==> src/rtl/sqrt_pkg.sv <==
// Shared widths, counter limit and FSM state type for the shared square-root engine.
package sqrt_pkg;

   localparam int X_W    = 32;
   localparam int ROOT_W = 16;
   localparam int REM_W  = 17;
   localparam int CNT_W  = 4;

   localparam logic [CNT_W-1:0] CNT_LAST = CNT_W'(ROOT_W - 1);

   typedef enum logic [1:0] {
      IDLE = 2'd0,
      CALC = 2'd1,
      DONE = 2'd2
   } state_t;

endpackage

==> src/rtl/sqrt_step.sv <==
// One restoring digit-recurrence step: resolves the next root bit from two radicand bits.
module sqrt_step
   import sqrt_pkg::*;
(
   input  logic [REM_W-1:0]  i_rem,
   input  logic [ROOT_W-1:0] i_root,
   input  logic [1:0]        i_bits,
   output logic [REM_W-1:0]  o_rem,
   output logic [ROOT_W-1:0] o_root
);

   logic [REM_W+1:0] w_cat;
   logic [REM_W+1:0] w_d;
   logic [REM_W-1:0] w_diff;
   logic             w_ge;

   assign w_cat = {i_rem, i_bits};
   assign w_d   = {1'b0, i_root, 2'b01};
   assign w_ge  = (w_cat >= w_d);

   // A kept difference never exceeds 2*root, so the low REM_W bits are exact.
   assign w_diff = w_cat[REM_W-1:0] - w_d[REM_W-1:0];

   assign o_rem  = w_ge ? w_diff : w_cat[REM_W-1:0];
   assign o_root = {i_root[ROOT_W-2:0], w_ge};

endmodule

==> src/rtl/sqrt_sched.sv <==
// Round-robin arbiter in front of a 16-cycle bit-serial integer square-root engine.
module sqrt_sched
   import sqrt_pkg::*;
#(
   parameter int NUM_REQ = 4
)
(
   input  logic                       clk,
   input  logic                       rst,
   input  logic [NUM_REQ-1:0]         req_valid,
   output logic [NUM_REQ-1:0]         req_ready,
   input  logic [NUM_REQ*X_W-1:0]     req_x,
   output logic                       rsp_valid,
   input  logic                       rsp_ready,
   output logic [$clog2(NUM_REQ)-1:0] rsp_id,
   output logic [ROOT_W-1:0]          rsp_root,
   output logic [REM_W-1:0]           rsp_rem,
   output logic                       busy
);

   localparam int ID_W = $clog2(NUM_REQ);

   state_t            r_state;
   state_t            w_next;
   logic [ID_W-1:0]   r_rr_ptr;
   logic [ID_W-1:0]   r_id;
   logic [ID_W-1:0]   r_rsp_id;
   logic [ID_W-1:0]   w_gnt_idx;
   logic [ID_W-1:0]   w_ptr_next;
   logic              w_found;
   logic              w_accept;
   logic [CNT_W-1:0]  r_cnt;
   logic [X_W-1:0]    r_x;
   logic [REM_W-1:0]  r_rem;
   logic [REM_W-1:0]  w_rem;
   logic [REM_W-1:0]  r_rsp_rem;
   logic [ROOT_W-1:0] r_root;
   logic [ROOT_W-1:0] w_root;
   logic [ROOT_W-1:0] r_rsp_root;

   // First valid requester at or after the round-robin pointer, modulo NUM_REQ.
   always_comb begin
      int v_idx;
      // NOTE: every combinational output gets a default first so no path infers a latch.
      v_idx     = 0;
      w_found   = 1'b0;
      w_gnt_idx = '0;
      for (int k = 0; k < NUM_REQ; k++) begin
         v_idx = int'(r_rr_ptr) + k;
         if (v_idx >= NUM_REQ) v_idx = v_idx - NUM_REQ;
         if (!w_found && req_valid[v_idx]) begin
            w_found   = 1'b1;
            w_gnt_idx = ID_W'(v_idx);
         end
      end
   end

   assign w_ptr_next = (w_gnt_idx == ID_W'(NUM_REQ - 1)) ? '0 : w_gnt_idx + 1'b1;

   always_ff @(posedge clk) begin
      // NOTE: state registers use non-blocking assignment so every flop samples pre-edge values.
      if (rst) r_state <= IDLE;
      else     r_state <= w_next;
   end

   always_comb begin
      w_next    = r_state;
      req_ready = '0;
      w_accept  = 1'b0;
      rsp_valid = 1'b0;
      busy      = 1'b1;
      case (r_state)
         IDLE: begin
            busy = 1'b0;
            if (w_found && !rst) begin
               req_ready[w_gnt_idx] = 1'b1;
               w_accept             = 1'b1;
               w_next               = CALC;
            end
         end
         CALC: if (r_cnt == CNT_LAST) w_next = DONE;
         DONE: begin
            rsp_valid = !rst;
            if (rsp_ready) w_next = IDLE;
         end
         default: w_next = IDLE;
      endcase
   end

   sqrt_step u_step (
      .i_rem  (r_rem),
      .i_root (r_root),
      .i_bits (r_x[X_W-1 -: 2]),
      .o_rem  (w_rem),
      .o_root (w_root)
   );

   always_ff @(posedge clk) begin
      // NOTE: datapath is reset too, so a dropped job leaves no stale result on the outputs.
      if (rst) begin
         r_rr_ptr   <= '0;
         r_id       <= '0;
         r_cnt      <= '0;
         r_x        <= '0;
         r_rem      <= '0;
         r_root     <= '0;
         r_rsp_id   <= '0;
         r_rsp_root <= '0;
         r_rsp_rem  <= '0;
      end else if (w_accept) begin
         r_x      <= req_x[int'(w_gnt_idx)*X_W +: X_W];
         r_id     <= w_gnt_idx;
         r_rr_ptr <= w_ptr_next;
         r_cnt    <= '0;
         r_rem    <= '0;
         r_root   <= '0;
      end else if (r_state == CALC) begin
         r_x    <= {r_x[X_W-3:0], 2'b00};
         r_rem  <= w_rem;
         r_root <= w_root;
         r_cnt  <= r_cnt + 1'b1;
         if (r_cnt == CNT_LAST) begin
            r_rsp_id   <= r_id;
            r_rsp_root <= w_root;
            r_rsp_rem  <= w_rem;
         end
      end
   end

   assign rsp_id   = r_rsp_id;
   assign rsp_root = r_rsp_root;
   assign rsp_rem  = r_rsp_rem;

endmodule

==> config.mk <==
export PLATFORM = asap7
export DESIGN_NAME = sqrt_sched
export DESIGN_NICKNAME = d
export VERILOG_FILES = /design/src/rtl/sqrt_pkg.sv /design/src/rtl/sqrt_step.sv /design/src/rtl/sqrt_sched.sv
export SDC_FILE = /design/constraint.sdc
export NUM_CORES = 1
export LEC_CHECK = 0
export ABC_AREA = 1
export BUFFER_PORTS_ARGS = -buffer_cell BUFx2_ASAP7_75t_R
export CAP_MARGIN = 10
export CELL_PAD_IN_SITES_DETAIL_PLACEMENT = 2
export CELL_PAD_IN_SITES_GLOBAL_PLACEMENT = 2
export CORE_AREA = 0.5 0.5 19.9 20.1
export CORNER = TC
export DETAILED_ROUTE_END_ITERATION = 6
export DIE_AREA = 0 0 20.4 20.6
export HOLD_SLACK_MARGIN = 8.0
export PLACE_DENSITY = 0.76
export SYNTH_ARGS = -nofsm -noshare
export SYNTH_HDL_FRONTEND = slang
export SYNTH_SLANG_ARGS = --single-unit
export TNS_END_PERCENT = 100
==> constraint.sdc <==
# times in ps, capacitances in fF
create_clock -name clk -period 320 [get_ports clk]
set_input_delay 32 -clock clk [delete_from_list [all_inputs] [get_ports clk]]
set_output_delay 32 -clock clk [all_outputs]
set_load 1 [all_outputs]
==> flow_summary.ini, run 1 <==
[cells_and_area]
fin_cells = 1687
area.growth.synth_to_final_pct = 42.6
final_common_cell = BUFx2
diodes = 0
nNetsFinal = 1674
nFillCells = 2552
layout-drive-gt1-share = 0.459
final_cell_mix = BUFx2, BUFx3, INVx1, AOI21x1, NAND2x1

[die]
ioPinCount = 176
start_util = 0.316
dieWidth_um = 20.4
core_um2 = 376
die_area_um2 = 420
die_h_um = 20.6
rows = 72

[logic_synthesis]
synth_cell_type_count = 32
synthCells = 1055
avgSynthCellArea_um2 = 0.113
synth_area_um2 = 119
ys_seq_elements = 110
yosysWarnings = 1
yosysSeqAreaShare = 0.270
ys.flop_type = DFFHQNx1
synthArstFlopShare = 0
synth_nets = 1191

[timing]
finalCritPeriodShare = 1.34
maxSlewHeadroom = 0.285
max_freq_mhz = 2320
whs_ps = 11.4
fin_crit_ps = 430
setup_viol = 74
hold_viol_final = 0
fin_ws_ps = -110
maxSlewViolCount = 0
rsz0062_at_grt = true
finClkSkew_ps = 6.01
worstMarginPinSlew_ps = 229

[clocking]
cts_sinks = 110
clockBufferDepth = 2
cts_tree = done
cts-buffers-inserted = 9
insertion_delay_ps = 72
clk_pin_slew_worst_paths_ps = 33
root_buffer = BUFx4
htree_levels = 3

[drt]
drc = 0
vias = 11334
wl_m4_um = 224
ant_nets = 0
wl_m3_um = 2690
wl_m2_um = 1540
vias_per_cell = 6.72
drt_iter0_markers = 119
drt_wl_total_um = 4600
wl_per_cell_um = 2.72
first_pass_iters = 4

[worst_setup_path]
endpoint_kind = primary output
worstPathArrival_ps = 398
cp.buffers_inverters = 6
worst_path_most_repeated_cell = BUFx3
path_max_fanout = 4
critPathTopFamily = buffers and inverters
cp-start-kind = flop
path_class = flop to primary output
r2r_end = r_x[10]
rrSetupSlack_ps = -86
r2r.worst_path.cells = 14
crit_slowest_cell = DFFHQNx1
reg2reg_from = r_rr_ptr[0]
worst_ep_required_time_ps = 288
slowest_delay_ps = 76
cp_cell_sequence = BUFx3 -> XOR2x2 -> BUFx3 -> NOR2x1 -> OAI21x1 -> NAND2x1 -> BUFx3 -> BUFx3 -> AOI21x1 -> NAND2x2 -> INVx2 -> BUFx3

[power]
p_leak_uw = 0.166
power_uw = 4570
irDropWorstVdd_uv = 9140
p_per_area_nw_per_um2 = 27000

[global_routing]
track_usage = 0.130
grt_pass1_wl_um = 6670
overflow = 0
grt_pass1_vias = 11503
grt_max_degree = 52

[hold_path]
hold_depth = 5
hold_path_class = primary input to flop
min-delay-start = req_x[53]
hold_path_end = r_x[21]

[run_status]
failed_checks = negative setup slack
status = complete, but fails checks

[place]
dp_hpwl_um = 2690
dp_cells = 1487
numPortBuffers = 175
place.gp.congestion = 0.556

[job]
cap_viol_max_count = 0
==> stage by stage <==
stage	cell area, um2	util	TNS [ps]	setup slack [ps]
4_1_cts	167	0.444	-2885	-105
5_1_grt	169	0.451	-4606	-124
6_report	169	0.451	-3731	-110
2_1_floorplan	121	-	-1521	-34.1
3_5_place_dp	148	0.395	-2487	-59.7
3_3_place_gp	148	0.395	-1979	-51.1
==> cells in the mapped netlist (2+ instances only) <==
master / number / area (um2)
AOI22x1: 8 / 1.17
BUFx2: 41 / 2.99
NOR3x1: 12 / 1.92
OA22x2: 2 / 0.292
OR3x1: 7 / 0.612
BUFx3: 8 / 0.700
NAND2x1: 139 / 12.2
BUFx6f: 3 / 0.437
OR2x2: 6 / 0.525
OAI21x1: 87 / 10.1
AND3x1: 45 / 3.94
OA21x2: 45 / 4.59
INVx2: 5 / 0.292
AND2x2: 21 / 1.84
NAND3x1: 2 / 0.321
INVx1: 163 / 7.13
DFFHQNx1: 110 / 32.1
NAND2x2: 5 / 0.729
XNOR2x2: 12 / 1.92
AOI21x1: 132 / 15.4
AO22x1: 4 / 0.525
NOR2x1: 111 / 9.71
AO21x1: 59 / 5.16
XOR2x2: 17 / 2.73
BUFx4f: 4 / 0.467
==> logic make-up (layout without fill, tap and decap cells) <==
kind of cell	after synthesis	after routing	synth area share
and+or+nand+nor	349	349	0.269
AOI/OAI and AO/OA	339	339	0.316
buffers and inverters	225	713	0.102
DFF	110	110	0.270
xor gates and xnor gates	30	30	0.0406
adders and majority gates	2	2	0.00282
==> what timing repair did <==
action                                 in CTS  in global routing
hold buffers                              132                  0
setup endpoints to repair                  90                 95
endpoints found under the hold margin      34                  0
pin swaps                                  44                 36
setup buffers                              31                 20
cloned                                      7                  1
gates resized for setup                    78                 27
==> power breakdown <==
part / switching, uW / internal [uW]
Sequential: 56.2 / 570
Combinational: 2070 / 1650
Clock: 142 / 86.9
Total: 2260 / 2310
==> layer usage <==
layer / track usage / part of all wire
M2: 0.245 / 0.34
M3: 0.320 / 0.58
M4: 0.0247 / 0.049
M5: 0.0286 / 0.030
M6: 0 / 0
M7: 0 / 0
==> final cells by class <==
cell class                      count  area, um2  share of cell area
Inverter                          169       7.95              0.0469
Tap cell                          144       4.20              0.0248
Timing Repair Buffer              528       46.7               0.276
Clock inverter                      2      0.146            0.000861
Sequential cell                   110       32.1               0.190
Clock buffer                       14       1.55             0.00913
Multi-Input combinational cell    720       76.7               0.453
==> worst max path at each step <==
stage	from	to	slack, ps	cells after the start
floorplan	r_rr_ptr[0]	r_x[28]	-34	14
global placement	r_rr_ptr[0]	req_ready[3]	-51	11
detailed placement	r_rr_ptr[0]	req_ready[3]	-60	11
CTS	r_rr_ptr[0]	req_ready[0]	-105	11
global route	r_rr_ptr[0]	req_ready[2]	-124	13
finish	r_rr_ptr[0]	req_ready[0]	-110	12
==> flip-flops by register name, indices dropped and copies added (netlist names) <==
register and flops:
r_x 32, r_rem 17, rsp_rem 17, r_root 16, rsp_root 16, r_cnt 4, r_id 2, r_rr_ptr 2
r_state 2, rsp_id 2
==> worst register-to-register path, delay by kind of cell, from the launching register on <==
family                 cells  stage delay (ps)
flip-flops                 1               76
XOR/XNOR                   1               40
AND/OR/NAND/NOR            3               40
AO/OA/AOI/OAI              5               83
buffers and inverters      5              154
Note: power is estimated with default switching activity, not from simulation.
==> inputs of run 2 (changes only) <==
--- a/config.mk
+++ b/config.mk
@@ -10,13 +10,13 @@
 export CAP_MARGIN = 10
 export CELL_PAD_IN_SITES_DETAIL_PLACEMENT = 2
 export CELL_PAD_IN_SITES_GLOBAL_PLACEMENT = 2
-export CORE_AREA = 0.5 0.5 19.9 20.1
+export CORE_AREA = 0.8 0.8 20.2 20.4
 export CORNER = TC
 export DETAILED_ROUTE_END_ITERATION = 6
-export DIE_AREA = 0 0 20.4 20.6
+export DIE_AREA = 0 0 21 21.2
 export HOLD_SLACK_MARGIN = 8.0
 export PLACE_DENSITY = 0.76
 export SYNTH_ARGS = -nofsm -noshare
 export SYNTH_HDL_FRONTEND = slang
 export SYNTH_SLANG_ARGS = --single-unit
-export TNS_END_PERCENT = 100
+export TNS_END_PERCENT = 1
==> flow_summary.ini, run 2 (synthesized netlist as in run 1, its figures left out) <==
[run_status]
status = complete, but fails checks
failed_checks = negative setup slack

[power]
power_uw = 4190
p_per_area_nw_per_um2 = 25800
irDropWorstVdd_uv = 9750
p_leak_uw = 0.154

[clocking]
insertion_delay_ps = 71
cts_sinks = 110
htree_levels = 3
cts-buffers-inserted = 9
clk_pin_slew_worst_paths_ps = 34
root_buffer = BUFx4
cts_tree = done
clockBufferDepth = 2

[cells_and_area]
nNetsFinal = 1624
regMostFlops = r_x
final_area_um2 = 162
area.growth.synth_to_final_pct = 36.7
diodes = 0
final_common_cell = BUFx2
final_cell_mix = BUFx2, INVx1, BUFx3, NAND2x1, AOI21x1
largest_reg_flops = 32
layout-drive-gt1-share = 0.422

[worst_setup_path]
path_class = flop to primary output
worstPathArrival_ps = 397
r2r_end = r_x[8]
cp-start-kind = flop
worst_ep_required_time_ps = 288
reg2reg_from = r_rr_ptr[0]
path_max_fanout = 7
rrSetupSlack_ps = -104
crit_path_start = r_rr_ptr[0]
crit_end = req_ready[0]
endpoint_kind = primary output
r2r.worst_path.cells = 17

[drt]
drt_iter0_markers = 93
wl_per_cell_um = 2.49
vias = 10728
wl_m2_um = 1410
wl_m4_um = 205
ant_nets = 0
drt_wl_total_um = 4080
drc = 0
first_pass_iters = 4
vias_per_cell = 6.55
wl_m3_um = 2330

[die]
dieWidth_um = 21
die_h_um = 21.2
die_area_um2 = 445
start_util = 0.315
core_um2 = 377
ioPinCount = 176
rows = 72

[timing]
tns_ps = -3725
rsz0062_at_grt = true
maxSlewHeadroom = 0.308
fin_ws_ps = -109
finalCritPeriodShare = 1.34
maxSlewViolCount = 0
setup_viol = 73
finClkSkew_ps = 6.67
hold_viol_final = 0
max_freq_mhz = 2330
whs_ps = 11.0
worstMarginPinSlew_ps = 222
fin_crit_ps = 429

[place]
place.gp.congestion = 0.558
dpl-instance-area_um2 = 147
numPortBuffers = 175
dp_hpwl_um = 2720
pre_cts_slack_ps = -51.3

[global_routing]
grt_pass1_vias = 11190
grt_pass1_wl_um = 6220
track_usage = 0.113
overflow = 0
grt_max_degree = 52

[hold_path]
hold_path_class = primary input to flop
hold_depth = 5

[job]
cap_viol_max_count = 0
run 2: layout make-up:
type | count | area, um2
Timing Repair Buffer | 478 | 40.8
Clock inverter | 3 | 0.248
Multi-Input combinational cell | 720 | 75.5
Sequential cell | 110 | 32.1
Inverter | 169 | 7.73
Tap cell | 144 | 4.20
Clock buffer | 13 | 1.79
Fill cell | 2564 | 214
run 2: worst max-delay path, cell delays in order, from the launching register on:
cell and delay, ps:
DFFHQNx1 77, BUFx6f 35, XOR2x2 47, OAI21x1 17, NAND2x1 22, NAND2x1 16, OAI21x1 19, NOR2x1 17
BUFx6f 26, NAND2x2 17, INVx2 10, BUFx3 18
run 2: worst min path at each step:
stage / slack (ps) / start / endpoint
final: 11 / req_x[94] / r_x[30]
after global routing: 8 / req_x[51] / r_x[19]
after CTS: 8 / req_x[94] / r_x[30]
after detailed placement: 53 / r_id[1] / r_id[1]
after global placement: 53 / r_id[1] / r_id[1]
after floorplan: 49 / r_id[1] / r_id[1]
run 2: repair_timing:
item	4_1_cts	5_1_grt
setup endpoints to repair	75	92
endpoints found under the hold margin	34	0
resized for setup	55	13
pin swaps	25	10
hold buffers	129	0
setup buffers	12	1
run 2: stage by stage:
step / utilization / cells
after floorplan: - / 1055
after global placement: 0.390 / 1479
after detailed placement: 0.390 / 1479
after CTS: 0.429 / 1636
after global routing: 0.431 / 1637
final: 0.431 / 1637
run 2: metal layers:
layer  vias to the layer above  GRT usage  part of all wire
M1                        4229          -                 -
M2                        5953      0.214              0.35
M3                         419      0.271              0.57
M4                         127     0.0267             0.050
M5                           0     0.0267             0.033
M6                           0          0                 0
M7                           -          0                 0
run 2: power breakdown:
| part | switching [uW] | internal, uW | leakage, uW | total (uW) |
|---|---|---|---|---|
| Clock | 145 | 111 | 0.00265 | 256 |
| Sequential | 56.7 | 569 | 0.0243 | 626 |
| Combinational | 1890 | 1420 | 0.127 | 3310 |
| Total | 2090 | 2100 | 0.154 | 4190 |
==> inputs of run 3 (changes only) <==
==> constraint.sdc (replaced) <==
# times in ps, capacitances in fF
create_clock -name clk -period 350 [get_ports clk]
set_input_delay 35 -clock clk [delete_from_list [all_inputs] [get_ports clk]]
set_output_delay 35 -clock clk [all_outputs]
set_load 1 [all_outputs]
==> flow_summary.ini, run 3 (synthesized netlist as in run 1, its figures left out) <==
[power]
net-switching-power_uw = 1850
internal_power_uw = 1760
p_per_area_nw_per_um2 = 23000
irDropWorstVdd_uv = 9310
comb_power_share = 0.774
p_seq_frac = 0.159
swShare = 0.513
power_frac_clock = 0.067
p_leak_uw = 0.145
power_uw = 3610

[drt]
vias_per_cell = 6.64
vias = 10443
drc = 0
ant_nets = 0
first_pass_iters = 5
drt_wl_total_um = 3900
drt_iter0_markers = 126
wl_per_cell_um = 2.48

[cells_and_area]
regMostFlops = r_x
final_cell_mix = BUFx2, INVx1, AOI21x1, NAND2x1, DFFHQNx1
diodes = 0
largest_reg_flops = 32
layout-drive-gt1-share = 0.400
regArea_um2 = 32.1
final_area_um2 = 157
final_common_cell = BUFx2
nFillCells = 2519
area.growth.synth_to_final_pct = 32.0
nNetsFinal = 1560
multi_input_comb_area_um2 = 75.7

[worst_setup_path]
cp-start-kind = flop
crit_slowest_cell = DFFHQNx2
slowest_delay_ps = 82
worstPathArrival_ps = 394
path_max_fanout = 5
path_class = flop to primary output
cp_cell_sequence = BUFx6f -> XNOR2x1 -> BUFx3 -> NOR2x2 -> OAI21x1 -> NAND2x1 -> OAI21x1 -> INVx2 -> BUFx12f -> NOR2x2 -> BUFx3
endpoint_kind = primary output
cp.buffers_inverters = 5
worst_ep_required_time_ps = 315
critPathTopFamily = buffers and inverters

[die]
die_h_um = 21.2
ioPinCount = 176
start_util = 0.315
rows = 72
die_area_um2 = 445
core_um2 = 377
dieWidth_um = 21

[global_routing]
grt_pass1_wl_um = 5970
track_usage = 0.108
grt_pass1_vias = 10685
overflow = 0
grt_max_degree = 59

[job]
cap_viol_max_count = 0

[clocking]
cts-buffers-inserted = 9
insertion_delay_ps = 71
root_buffer = BUFx4
clk_pin_slew_worst_paths_ps = 35
clockBufferDepth = 2
htree_levels = 3
cts_tree = done
cts_sinks = 110

[timing]
rsz0062_at_grt = true
maxSlewHeadroom = 0.311
worstMarginPinSlew_ps = 220
fin_ws_ps = -79.3
finalCritPeriodShare = 1.23
maxSlewViolCount = 0
hold_viol_final = 0
finClkSkew_ps = 6.99
fin_crit_ps = 429
max_freq_mhz = 2330
setup_viol = 39

[place]
dp_hpwl_um = 2630
dpl-instance-area_um2 = 142
numPortBuffers = 175
place.gp.congestion = 0.556

[run_status]
failed_checks = negative setup slack
status = complete, but fails checks

[hold_path]
hold_path_class = primary input to flop
[run 3: cell count changes in the layout (fill, tap and decap cells not counted), moves of 3 or more]
| cell | delta |
|---|---|
| BUFx3 | -47 |
| BUFx2 | -12 |
| BUFx6f | -4 |
| NOR2x1 | -4 |
| NOR2x2 | +4 |
| BUFx10 | +3 |
| BUFx12f | -3 |
[run 3: path summary, 6_finish.rpt]
path	start	end	slack, ps	depth (start not counted)
setup / recovery	r_rr_ptr[0]	req_ready[2]	-79	11
hold reg to reg	rsp_id[1]	rsp_id[1]	53	1
hold / removal	req_x[126]	r_x[30]	12	5
setup reg to reg	r_rr_ptr[0]	r_x[24]	-79	15
[run 3: timing repair]
| action | in CTS | in global routing |
|---|---|---|
| hold endpoints to repair | 33 | 1 |
| setup buffers | 20 | 2 |
| gates cloned | 0 | 0 |
| endpoints found under the setup margin | 58 | 72 |
| pin swaps | 19 | 13 |
| hold buffers | 115 | 1 |
| gates resized for setup | 30 | 16 |
[run 3: worst reg2reg max path, stage delays in order, from the launching register on]
cell and delay, ps:
DFFHQNx2 82, BUFx6f 29, XNOR2x1 31, BUFx3 31, NOR2x2 10, OAI21x1 12
NAND2x1 21, OAI21x1 31, INVx2 23, BUFx3 22, BUFx3 20, BUFx10 27
NAND2x1 28, AOI21x1 18, OAI21x1 13, AOI21x1 12
[run 3: routing by layer]
metal	track usage	vias to the layer above	wire (um)
M7	0	-	0
M4	0.0249	107	218
M2	0.212	5809	1380
M6	0	0	0
M3	0.258	427	2200
M5	0.0189	0	98
M1	-	4100	-
[run 3: power groups by stage]
stage	Combinational (uW)	Clock (uW)	Sequential, uW
CTS	2730	247	573
floorplan	2050	0	598
global placement	2510	0	589
finish	2790	242	575
detailed placement	2540	0	591
global route	2920	256	580
[run 3: metrics by stage]
step	hold WS, ps	cells	util	setup TNS (ps)	setup WS (ps)
2_1_floorplan	49.7	1055	-	-152	-6.06
3_3_place_gp	53.2	1419	0.376	-520	-14.9
3_5_place_dp	54.9	1419	0.376	-1026	-27.0
4_1_cts	8.16	1570	0.414	-1662	-66.8
5_1_grt	8.99	1573	0.416	-2874	-91.9
6_report	11.8	1573	0.416	-2415	-79.3
[run 3: cell type report]
| class | count | share of cell area |
|---|---|---|
| multi-input combinational | 720 | 0.482 |
| timing repair buffer | 414 | 0.222 |
| sequential | 110 | 0.205 |
| inverter | 169 | 0.0489 |
| tap | 144 | 0.0268 |
| clock buffer | 12 | 0.0112 |
| clock inverter | 4 | 0.00372 |
